--- src/rtl/arb2_rr.sv ---
// arb2_rr: two-channel round-robin arbiter feeding a single registered output slot.
// Channels a and b compete for the slot; s records which channel supplied y.
// A one-bit priority pointer alternates the winner under sustained contention.
module arb2_rr #(
    parameter int unsigned W = 8
) (
    input  logic         clk,
    input  logic         rst,
    input  logic [W-1:0] a,
    input  logic         a_valid,
    output logic         a_ready,
    input  logic [W-1:0] b,
    input  logic         b_valid,
    output logic         b_ready,
    output logic [W-1:0] y,
    output logic         y_valid,
    input  logic         y_ready,
    output logic         s
);

    typedef enum logic [0:0] {StEmpty, StFull} state_t;

    state_t       state_q, state_d;
    logic [W-1:0] y_q, y_d;
    logic         s_q, s_d;
    logic         ptr_q, ptr_d;

    logic load_en;
    logic grant_a;
    logic grant_b;
    logic transfer;

    // Grant selection and handshake: slot can load when empty or being drained this cycle
    always_comb begin
        load_en  = (state_q == StEmpty) || y_ready;
        grant_a  = a_valid && (!b_valid || !ptr_q);
        grant_b  = b_valid && (!a_valid || ptr_q);
        a_ready  = load_en && grant_a;
        b_ready  = load_en && grant_b;
        transfer = a_ready || b_ready;
    end

    // Next-state: load the granted word, drain to empty, or hold
    always_comb begin
        state_d = state_q;
        y_d     = y_q;
        s_d     = s_q;
        ptr_d   = ptr_q;
        if (transfer) begin
            state_d = StFull;
            y_d     = grant_b ? b : a;
            s_d     = grant_b;
            // Prefer the channel that lost this round
            ptr_d   = !grant_b;
        end else if ((state_q == StFull) && y_ready) begin
            // y and s keep their last values when the slot empties
            state_d = StEmpty;
        end
    end

    // State register with asynchronous reset discarding any held word
    always_ff @(posedge clk or posedge rst) begin
        if (rst) begin
            state_q <= StEmpty;
            y_q     <= '0;
            s_q     <= 1'b0;
            ptr_q   <= 1'b0;
        end else begin
            state_q <= state_d;
            y_q     <= y_d;
            s_q     <= s_d;
            ptr_q   <= ptr_d;
        end
    end

    // Output mapping
    always_comb begin
        y       = y_q;
        s       = s_q;
        y_valid = (state_q == StFull);
    end

endmodule

--- config.mk ---
export PLATFORM = asap7
export DESIGN_NAME = arb2_rr
export DESIGN_NICKNAME = d
export VERILOG_FILES = /design/src/rtl/arb2_rr.sv
export SDC_FILE = /design/constraint.sdc
export NUM_CORES = 1
export LEC_CHECK = 0
export BUFFER_PORTS_ARGS = -buffer_cell BUFx2_ASAP7_75t_R
export CORE_MARGIN = 1.2
export CORE_UTILIZATION = 40
export CORNER = TC
export CTS_BUF_LIST = BUFx4_ASAP7_75t_R BUFx8_ASAP7_75t_R
export CTS_CLUSTER_DIAMETER = 5
export DETAILED_ROUTE_END_ITERATION = 12
export PLACE_DENSITY = 0.76
export SLEW_MARGIN = 20
export SYNTH_ARGS = -nofsm -noshare
export SYNTH_HDL_FRONTEND = slang
export SYNTH_SLANG_ARGS = --single-unit
--- constraint.sdc ---
# times in ps, capacitances in fF
create_clock -name clk -period 440 [get_ports clk]
set_clock_uncertainty 20 [all_clocks]
set_input_delay 22 -clock clk [delete_from_list [all_inputs] [get_ports clk]]
set_output_delay 22 -clock clk [all_outputs]
set_load 5 [all_outputs]
# Yosys cells after proc, flatten, opt, wreduce, memory -nomap -nowiden
# Cells that the tools add are included.
totals:
  output_inout_bits: 12
  regBits: 11
  in_bits: 21
  wordCells: 22
classes:
  n_bitwise: 1
  n_reduce_logical: 14
  mux: 3
ops:
  columns: ["cell", "n"]
  rows:
  - ["$mux 8", 1]
  - ["$logic_and 1x1->1", 5]
  - ["$logic_not 1->1", 4]
  - ["$logic_or 1x1->1", 4]
  - ["$mux 1", 2]
  - ["$reduce_bool 2->1", 1]
  - ["$not 1->1", 1]

# Logic depth before layout (Yosys ltp)
# Gate-level depths: netlist (run 1).
depth:
  depth_word: 6
  depth_mapped: 5
  mapped_depth_nobuf: 3

# Least setup slack after synthesis (run 1)
# No wires, ideal clock.
synth_timing:
  kind: "register -> register"
  from: "register ptr_q"
  to: "register s_q (netlist: s)"
  arrival_time_ps: 179.9
  synth_period_minus_slack_ps: 218.8
  setup_ps: 18.9
  stages_incl_launch_ff: 4
  n_path_buf: 0
  required_ps: 401.1
  setup_slack_ps: 221.2
  cell_sequence: "DFFASRHQNx1 > AND2x4 > AOI211x1 > AO21x2"
synth_via:
  elab_cells_between_ends: 8
  classes_between: "reduce/logical: 8"
synth_rtl:
  columns: ["element", "line_no", "source"]
  rows:
  - ["from (decl)", "26", "logic ptr_q, ptr_d;"]
  - ["from (signal assigned)", "72", "ptr_q <= ptr_d;"]
  - ["$logic_or 1x1->1", "37", "grant_b = b_valid && (!a_valid || ptr_q);"]
  - ["$logic_and 1x1->1", "37", null]
  - ["$logic_and 1x1->1", "39", "b_ready = load_en && grant_b;"]
  - ["net b_ready", "14", "output logic b_ready,"]
  - ["$logic_or 1x1->1", "40", "transfer = a_ready || b_ready;"]
  - ["to (signal assigned)", "66", "s_q <= 1'b0;"]
  - ["to (signal assigned)", "71", "s_q <= s_d;"]
  - ["to (decl)", "25", "logic s_q, s_d;"]
# The timed path passes the listed nets, and every way through them passes these cells.
# A chain may end at the register's enable or synchronous reset.

# Worst setup path in the final report (run 1)
layout_timing:
  from: "register ptr_q"
  to: "output b_ready"
layout_via:
  elab_chain_len: 3
layout_rtl:
  columns: ["element", "line_no"]
  rows:
  - ["$logic_or 1x1->1", "37"]
  - ["$logic_and 1x1->1", "37"]
  - ["$logic_and 1x1->1", "39"]
  - ["to (decl)", "14"]
# Every way passes these cells.

==> results of run 1 <==
[metal layers]
metal	share of wire, %	track usage, %	vias up
M7	0	0	-
M6	0	0	0
M5	6.9	3.16	0
M4	6.5	1.79	18
M3	44	9.68	55
M2	42	11.3	482
M1	-	-	351
[through the flow]
| step | area (sq um) | setup WS (ps) |
|---|---|---|
| final | 15.3 | 173 |
| after detailed placement | 13.5 | 225 |
| after floorplan | 11.0 | 221 |
| after global routing | 15.3 | 162 |
| after CTS | 15.3 | 171 |
| after global placement | 13.5 | 228 |
[layout by cell type, fill, tap and decap left out, drive strengths merged]
cell | netlist | routed
AND2 | 1 | 1
AO21 | 3 | 3
AOI211 | 1 | 1
BUF | 4 | 55
DFFASRHQN | 11 | 11
INV | 14 | 15
NAND2 | 8 | 8
NOR2 | 1 | 1
OA21 | 10 | 10
OA22 | 9 | 9
OAI21 | 9 | 9
TIEHI | 1 | 11
[power groups by stage]
stage          logic [uW]  registers (uW)  clock network [uW]
2_1_floorplan        38.8            37.1                   0
3_3_place_gp         45.1            37.3                   0
3_5_place_dp         45.6            37.4                   0
4_1_cts              51.7            36.8                23.8
5_1_grt              54.2            37.1                25.1
6_report             51.4            36.7                23.8
[logic make-up after synthesis]
logic type	Yosys count	share of synthesized area [%]
AOI/OAI and AO/OA	32	36.2
DFF	11	39.4
other	1	0.413
buffers and inverters	18	15.2
and+or+nand+nor	10	8.82
[worst max-delay path by stage]
stage	startpoint	endpoint	slack [ps]
after floorplan	ptr_q	s	221
after global placement	y_valid	y[5]	228
after detailed placement	y_valid	y[2]	225
after CTS	ptr_q	b_ready	171
after global routing	ptr_q	b_ready	162
final	ptr_q	b_ready	173
[sequential cells by signal (all words and copies together), names as in the netlist]
name	cells
y_valid	1
y	8
ptr_q	1
s	1
[layout make-up]
type                    count  area (sq um)  share of cell area (%)
repair buffers             52          3.79                    24.8
tie cells                  11         0.481                    3.15
flip-flops and latches     11          4.17                    27.3
clock inverters             1        0.0583                   0.381
inverters                  14         0.671                    4.39
well taps                  36          1.05                    6.86
clock buffers               3         0.306                    2.00
multi-input cells          42          4.77                    31.2
[critical path: cells and delay by family (launching register included)]
kind / cells / cell delay (ps)
simple gates: 1 / 43
compound gates: 1 / 24
buf+inv: 1 / 33
flops: 1 / 75
==> flow_summary.ini, run 1 <==
[critical_path]
r2r_start = y_valid
arrival_ps = 225
required_ps = 398
slowest_stage = DFFASRHQNx1
critical_path.cell_chain = AND2x4 -> AOI211x1 -> BUFx2
crit_fanout = 17
crit_path_end_kind = output port
max_stage_delay_ps = 75
crit_type = register to output port
reg2reg_depth = 4
start_kind = register
r2r_end = y[1]
r2r_setup_slack_ps = 206

[clock_tree]
clk_latency_ps = 48
cts_tree = done
post-cts-setup-buffers = 0
ctsHoldBuffers = 20
root_buffer = BUFx4
cts-resized-gates = 0
cts_buffer_depth = 2
cts.clk_slew.worst_paths_ps = 16
h-tree-depth = 1
cts.sink_count = 11
numCtsBuffers = 3

[floorplanning]
dieWidth_um = 7.54
initial_utilization_pct = 42.9
ios = 33
die_h_um = 7.54
rows = 18
die_area_sq_um = 56.9
core_sq_um = 24.7

[synth]
synthDominantCellAreaShare_pct = 39.4
syn_area_sq_um = 10.6
synth.most_common_cell = INVx1
synth_area_per_cell_sq_um = 0.147
synth_common_cells = INVx1, DFFASRHQNx1, OA21x2
yosysTopAreaCell = DFFASRHQNx1
synth-seq-cells = 11
synth_cells = 72
ys_types = 16
synth_area_leaders = DFFASRHQNx1, OA22x2, OAI21x1
yosysWarnings = 1
synth_ff_type = DFFASRHQNx1
synth-async-reset-ratio_pct = 100
ys_seq_area_share_pct = 39.4

[cells_and_area]
finalNonFillerCells = 170
diodes = 0
num-nets-final = 156
area_growth_pct = 44.5
drive_gt1_share_pct = 59.0
fillCellCount = 139
utilization_pct = 62.0

[detailed_routing]
ant_nets = 0
wl_m4_um = 15
vias = 906
drt_iter0_drc = 17
wl_m3_um = 101
detail_route.first_pass.iterations = 2
wl_m2_um = 97
wl_um = 231
route.detailed.drc = 0
wl_per_cell_um = 1.36
vias_per_cell = 5.33

[min_path]
hold_depth = 4
min_from = y_ready
hold_path_class = primary input to register
whs_endpoint = y_valid

[power]
seqPwrFrac_pct = 32.8
p_switching_uw = 42.4
switching_share_pct = 37.8
combPwrFrac_pct = 45.9
p_int_uw = 69.6
finalPower_uw = 112
p_per_area_nw_per_um2 = 7320
leakagePower_uw = 0.00998
ir_drop_uv = 2690
pwr-share-clk_pct = 21.3

[sta]
period_minus_slack_ps = 267
finalSetupViolations = 0
hold_viol = 0
fin_hold_ws_ps = 3.26
worst_slew_pin_slew_ps = 98.7
rsz0062_at_grt = false
slew_viol_final = 0
fin_setup_tns_ps = 0
period_share_pct = 60.7
relSlewSlack_pct = 69.2
max_freq_ghz = 3.74

[global_route]
grt_max_degree = 18
grtUsageTotal_pct = 5.28
first_global_vias = 928
grt_pass1_wl_um = 391
grt-ovfl-total = 0

[placed_design]
gp_routability_congestion = 0.479
port_buffers = 32
hpwl_um = 174
dp.cells = 146

[status]
status = finished, final reports clean

[job]
maxCapViolCount = 0
(Power assumes the default switching activity.)
==> run 2: changes to the inputs <==
--- a/config.mk
+++ b/config.mk
@@ -5,6 +5,7 @@
 export SDC_FILE = /design/constraint.sdc
 export NUM_CORES = 1
 export LEC_CHECK = 0
+export ABC_AREA = 1
 export BUFFER_PORTS_ARGS = -buffer_cell BUFx2_ASAP7_75t_R
 export CORE_MARGIN = 1.2
 export CORE_UTILIZATION = 40
@@ -12,7 +13,7 @@
 export CTS_BUF_LIST = BUFx4_ASAP7_75t_R BUFx8_ASAP7_75t_R
 export CTS_CLUSTER_DIAMETER = 5
 export DETAILED_ROUTE_END_ITERATION = 12
-export PLACE_DENSITY = 0.76
+export PLACE_DENSITY = 0.78
 export SLEW_MARGIN = 20
 export SYNTH_ARGS = -nofsm -noshare
 export SYNTH_HDL_FRONTEND = slang
==> constraint.sdc (replaced) <==
# times in ps, capacitances in fF
create_clock -name clk -period 220 [get_ports clk]
set_clock_uncertainty 20 [all_clocks]
set_input_delay 11 -clock clk [delete_from_list [all_inputs] [get_ports clk]]
set_output_delay 11 -clock clk [all_outputs]
set_load 5 [all_outputs]
==> flow_summary.ini, run 2 <==
[sta]
fin_setup_tns_ps = -127
worst_slew_pin_slew_ps = 49.9
fin_hold_ws_ps = -0.952
period_share_pct = 109
rsz0062_at_grt = true
max_freq_ghz = 4.16
period_minus_slack_ps = 240
hold_viol = 4
slew_viol_final = 0
setup_ws_ps = -20.2
relSlewSlack_pct = 84.4
finalSetupViolations = 10

[cells_and_area]
multi_input_comb_area_sq_um = 5.48
diodes = 0
drive_gt1_share_pct = 48.0
stdcell_area_sq_um = 18.6
num-nets-final = 201
fillCellCount = 151
largest_reg_flops = 8
register_area_sq_um = 4.17
utilization_pct = 68.4
mostFrequentLayoutCell = BUFx2
area_growth_pct = 63.1
final_cell_mix = BUFx2, INVx1, NOR2x1

[synth]
synth_cells = 99
synth.most_common_cell = INVx1
yosys.area_share.simple_pct = 31.8
synth_common_cells = INVx1, NOR2x1, DFFASRHQNx1, OAI21x1, NAND2x1
yosys.area_share.adder_pct = 0
synth-seq-cells = 11
ys_seq_area_share_pct = 36.6
syn_area_sq_um = 11.4
synth_area_per_cell_sq_um = 0.115
synth_area_leaders = DFFASRHQNx1, NOR2x1, OAI21x1
synth_ff_type = DFFASRHQNx1
synth_comb_area_leader = simple AND/OR/NAND/NOR gates
synth-xor-area-share_pct = 0
synth-async-reset-ratio_pct = 100
yosysWarnings = 1
ys_types = 14
synthDominantCellAreaShare_pct = 36.6
yosysTopAreaCell = DFFASRHQNx1
synth-compound-area-share_pct = 15.9

[global_route]
grtUsageTotal_pct = 5.41
first_global_vias = 1008
grt_pass1_wl_um = 404
grt_max_degree = 12
grt-ovfl-total = 0

[floorplanning]
ios = 33
dieWidth_um = 7.74
initial_utilization_pct = 41.9
die_h_um = 7.74
rows = 19
core_sq_um = 27.1
die_area_sq_um = 59.8

[critical_path]
max_stage_delay_ps = 74
crit_fanout = 3
crit_type = register to output port
start_kind = register
crit_path_end_kind = output port
required_ps = 189
slowest_stage = DFFASRHQNx1
arrival_ps = 209
critical_path.cell_chain = AOI21x1 -> BUFx3 -> NAND2x2 -> INVx2 -> BUFx6f

[placed_design]
dp_slack_ps = -3.85
placed_area_sq_um = 15.8
gp_routability_congestion = 0.482
port_buffers = 32
hpwl_um = 181

[detailed_routing]
wl_m4_um = 22
vias = 981
wl_per_cell_um = 1.13
wl_um = 246
vias_per_cell = 4.52
drt_iter0_drc = 17
wl_m2_um = 77
wl_m3_um = 120
route.detailed.drc = 0
ant_nets = 0
detail_route.first_pass.iterations = 2

[job]
maxCapViolCount = 0

[clock_tree]
h-tree-depth = 1
cts_buffer_depth = 2
cts.sink_count = 11
clk_latency_ps = 48
cts.clk_slew.worst_paths_ps = 16
cts_tree = done
numCtsBuffers = 3
root_buffer = BUFx4

[status]
status = complete, but fails checks
violations = hold timing, setup timing

[power]
ir_drop_uv = 6940
leakagePower_uw = 0.0129
p_per_area_nw_per_um2 = 15100

[min_path]
hold_path_class = primary input to register
[run 2: cell types whose count changed after synthesis, moves of 3 or more]
cell	delta
NAND2x2	+8
INVx1	+17
AOI21x1	+3
NOR2x1	+16
OA21x2	-10
BUFx12f	-3
OA22x2	-9
[run 2: cell families after synthesis]
group	Yosys count
simple gates	36
buf+inv	35
compound gates	16
flops	11
other cells	1
[run 2: power by group]
part | internal [uW] | switching, uW
Sequential | 73.0 | 6.30
Combinational | 62.4 | 91.9
Clock | 25.6 | 22.0
[run 2: layout make-up]
class	count	area share (%)
flip-flops and latches	11	22.4
well taps	38	5.97
repair buffers	68	29.3
multi-input cells	52	29.5
clock buffers	3	1.65
tie cells	11	2.59
clock inverters	1	0.314
inverters	33	8.24
[run 2: path summary, 6_finish.rpt]
path	cells past startpoint	to	slack (ps)	from
max in group asynchronous	6	y_valid	147	rst
max reg2reg	7	y[5]	-12	ptr_q
max	5	b_ready	-20	ptr_q
min in group asynchronous	6	y[6]	15	rst
min	6	y[0]	-1	a[0]
min reg2reg	2	s	52	s
[run 2: timing repair]
| action | CTS | global route |
|---|---|---|
| setup buffers | 4 | 1 |
| hold endpoints to repair | 21 | 0 |
| resized for setup | 6 | 0 |
| pin swaps | 9 | 4 |
| endpoints found under the setup margin | 6 | 10 |
| hold buffers | 25 | 0 |
[run 2: layer usage]
| metal | track usage, % | vias up | part of all wire, % |
|---|---|---|---|
| M1 | - | 426 | - |
| M2 | 9.74 | 481 | 31 |
| M3 | 11.0 | 54 | 49 |
| M4 | 1.96 | 20 | 8.9 |
| M5 | 3.95 | 0 | 9.8 |
| M6 | 0 | 0 | 0 |
| M7 | 0 | - | 0 |
[run 2: stage by stage]
step	total power, uW	instances	hold WS (ps)
after floorplan	181	109	-7.40
after global placement	218	183	15.5
after detailed placement	219	183	15.9
after CTS	281	216	0.0492
after global routing	292	217	0.681
final	281	217	-0.952
[run 2: critical path: cells and delay by family, from the launching register on]
kind,cells,cell delay [ps]
AOI/OAI and AO/OA,1,22
buffers and inverters,3,53
DFF,1,74
and+or+nand+nor,1,10
==> run 3: changes to the inputs <==
--- a/config.mk
+++ b/config.mk
@@ -5,7 +5,6 @@
 export SDC_FILE = /design/constraint.sdc
 export NUM_CORES = 1
 export LEC_CHECK = 0
-export ABC_AREA = 1
 export BUFFER_PORTS_ARGS = -buffer_cell BUFx2_ASAP7_75t_R
 export CORE_MARGIN = 1.2
 export CORE_UTILIZATION = 40
@@ -13,7 +12,7 @@
 export CTS_BUF_LIST = BUFx4_ASAP7_75t_R BUFx8_ASAP7_75t_R
 export CTS_CLUSTER_DIAMETER = 5
 export DETAILED_ROUTE_END_ITERATION = 12
-export PLACE_DENSITY = 0.78
+export PLACE_DENSITY = 0.79
 export SLEW_MARGIN = 20
 export SYNTH_ARGS = -nofsm -noshare
 export SYNTH_HDL_FRONTEND = slang
==> flow_summary.ini, run 3 (same netlist as run 1, synthesis figures left out) <==
[status]
status = complete, but fails checks
violations = setup timing

[cells_and_area]
fillCellCount = 147
drive_gt1_share_pct = 62.8
largest_reg_flops = 8
final_cell_mix = BUFx2, INVx1, DFFASRHQNx1, TIEHIx1, OA21x2
area_growth_pct = 55.9
diodes = 0
num-nets-final = 170
mostFrequentLayoutCell = BUFx2

[critical_path]
cpLargestDelayFamily = flip-flops
crit_path_end_kind = output port
required_ps = 189
path_buf_inv = 2
crit_type = register to output port
start_kind = register
max_stage_delay_ps = 71
arrival_ps = 201
slowest_stage = DFFASRHQNx1
crit_fanout = 4
critical_path.cell_chain = OA21x2 -> OAI21x1 -> INVx1 -> BUFx3

[clock_tree]
cts.clk_slew.worst_paths_ps = 16
root_buffer = BUFx4
cts_buffer_depth = 2
h-tree-depth = 1
numCtsBuffers = 3
clk_latency_ps = 48
cts_tree = done
cts.sink_count = 11

[global_route]
grt-ovfl-total = 0
first_global_vias = 948
grt_pass1_wl_um = 416
grt_max_degree = 18
grtUsageTotal_pct = 5.50

[sta]
hold_viol = 0
max_freq_ghz = 4.32
period_minus_slack_ps = 232
worst_slew_pin_slew_ps = 84.9
slew_viol_final = 0
finalSetupViolations = 2
rsz0062_at_grt = true
setup_ws_ps = -11.7
relSlewSlack_pct = 73.5
period_share_pct = 105

[placed_design]
hpwl_um = 174
dp_slack_ps = 20.1
port_buffers = 32
gp_routability_congestion = 0.481

[power]
switching_share_pct = 35.9
p_switching_uw = 83.0
ir_drop_uv = 5640
leakagePower_uw = 0.0114
seqPwrFrac_pct = 31.2
combPwrFrac_pct = 46.1
p_int_uw = 149
p_per_area_nw_per_um2 = 14000
finalPower_uw = 232
pwr-share-clk_pct = 22.7

[floorplanning]
dieWidth_um = 7.54
rows = 18
die_area_sq_um = 56.9
ios = 33
die_h_um = 7.54
core_sq_um = 24.7
initial_utilization_pct = 42.9

[min_path]
hold_path_class = primary input to async pin

[detailed_routing]
detail_route.first_pass.iterations = 2
vias_per_cell = 5.05
wl_per_cell_um = 1.32
wl_um = 243
route.detailed.drc = 0
vias = 929
drt_iter0_drc = 3
ant_nets = 0

[job]
maxCapViolCount = 0
## run 3: tightest hold or removal path: stages
cell	delay [ps]
BUFx2	15
BUFx2	17
BUFx2	17
INVx1	7
BUFx2	33
## run 3: timing repair
item,CTS,global route
endpoints found under the hold margin,22,1
pin swaps,1,3
gates cloned,0,0
setup buffers,1,1
resized for setup,3,1
endpoints found under the setup margin,2,10
hold buffers,29,1
## run 3: metrics by stage
step / util [%] / cell area (sq um) / hold slack (ps) / instances / TNS [ps]
final: 66.9 / 16.5 / 0.0676 / 184 / -14.5
after detailed placement: 55.7 / 13.7 / 15.6 / 149 / 0
after global routing: 66.9 / 16.5 / 3.00 / 184 / -29.9
after global placement: 55.7 / 13.7 / 15.5 / 149 / 0
after floorplan: - / 11.0 / -7.40 / 82 / 0
after CTS: 66.1 / 16.3 / 0.0273 / 182 / -15.0
## run 3: power by group through the flow
stage                     Clock (uW)  Sequential, uW  Combinational [uW]
final                           52.5            72.3                 107
after global routing            55.7            73.0                 112
after CTS                       52.9            72.4                 106
after detailed placement           0            73.2                96.3
after global placement             0            73.0                95.4
after floorplan                    0            74.3                77.6
## run 3: layout make-up
class	count	area (sq um)	share of cell area [%]
Sequential cell	11	4.17	25.3
Clock buffer	4	0.408	2.47
Tie cell	11	0.481	2.92
Timing Repair Buffer	66	4.93	29.9
Multi-Input combinational cell	42	4.80	29.1
Tap cell	36	1.05	6.36
Inverter	14	0.671	4.06
## run 3: routing by layer
layer / wire length [um] / vias up / track usage (%)
M4: 24 / 19 / 2.51
M1: - / 379 / -
M6: 0 / 0 / 0
M5: 13 / 0 / 1.99
M2: 90 / 473 / 11.4
M7: 0 / - / 0
M3: 115 / 58 / 10.9
## run 3: final timing paths
| check | slack, ps | end | start | cells after the start |
|---|---|---|---|---|
| min in group clk | 3 | ptr_q | a_valid | 4 |
| max | -12 | a_ready | y_valid | 4 |
| min reg2reg | 52 | y[7] | y[7] | 2 |
| max in group asynchronous | 163 | y[5] | rst | 5 |
| min | 0.07 | s | rst | 5 |
| max reg2reg | 2 | y[0] | y_valid | 3 |
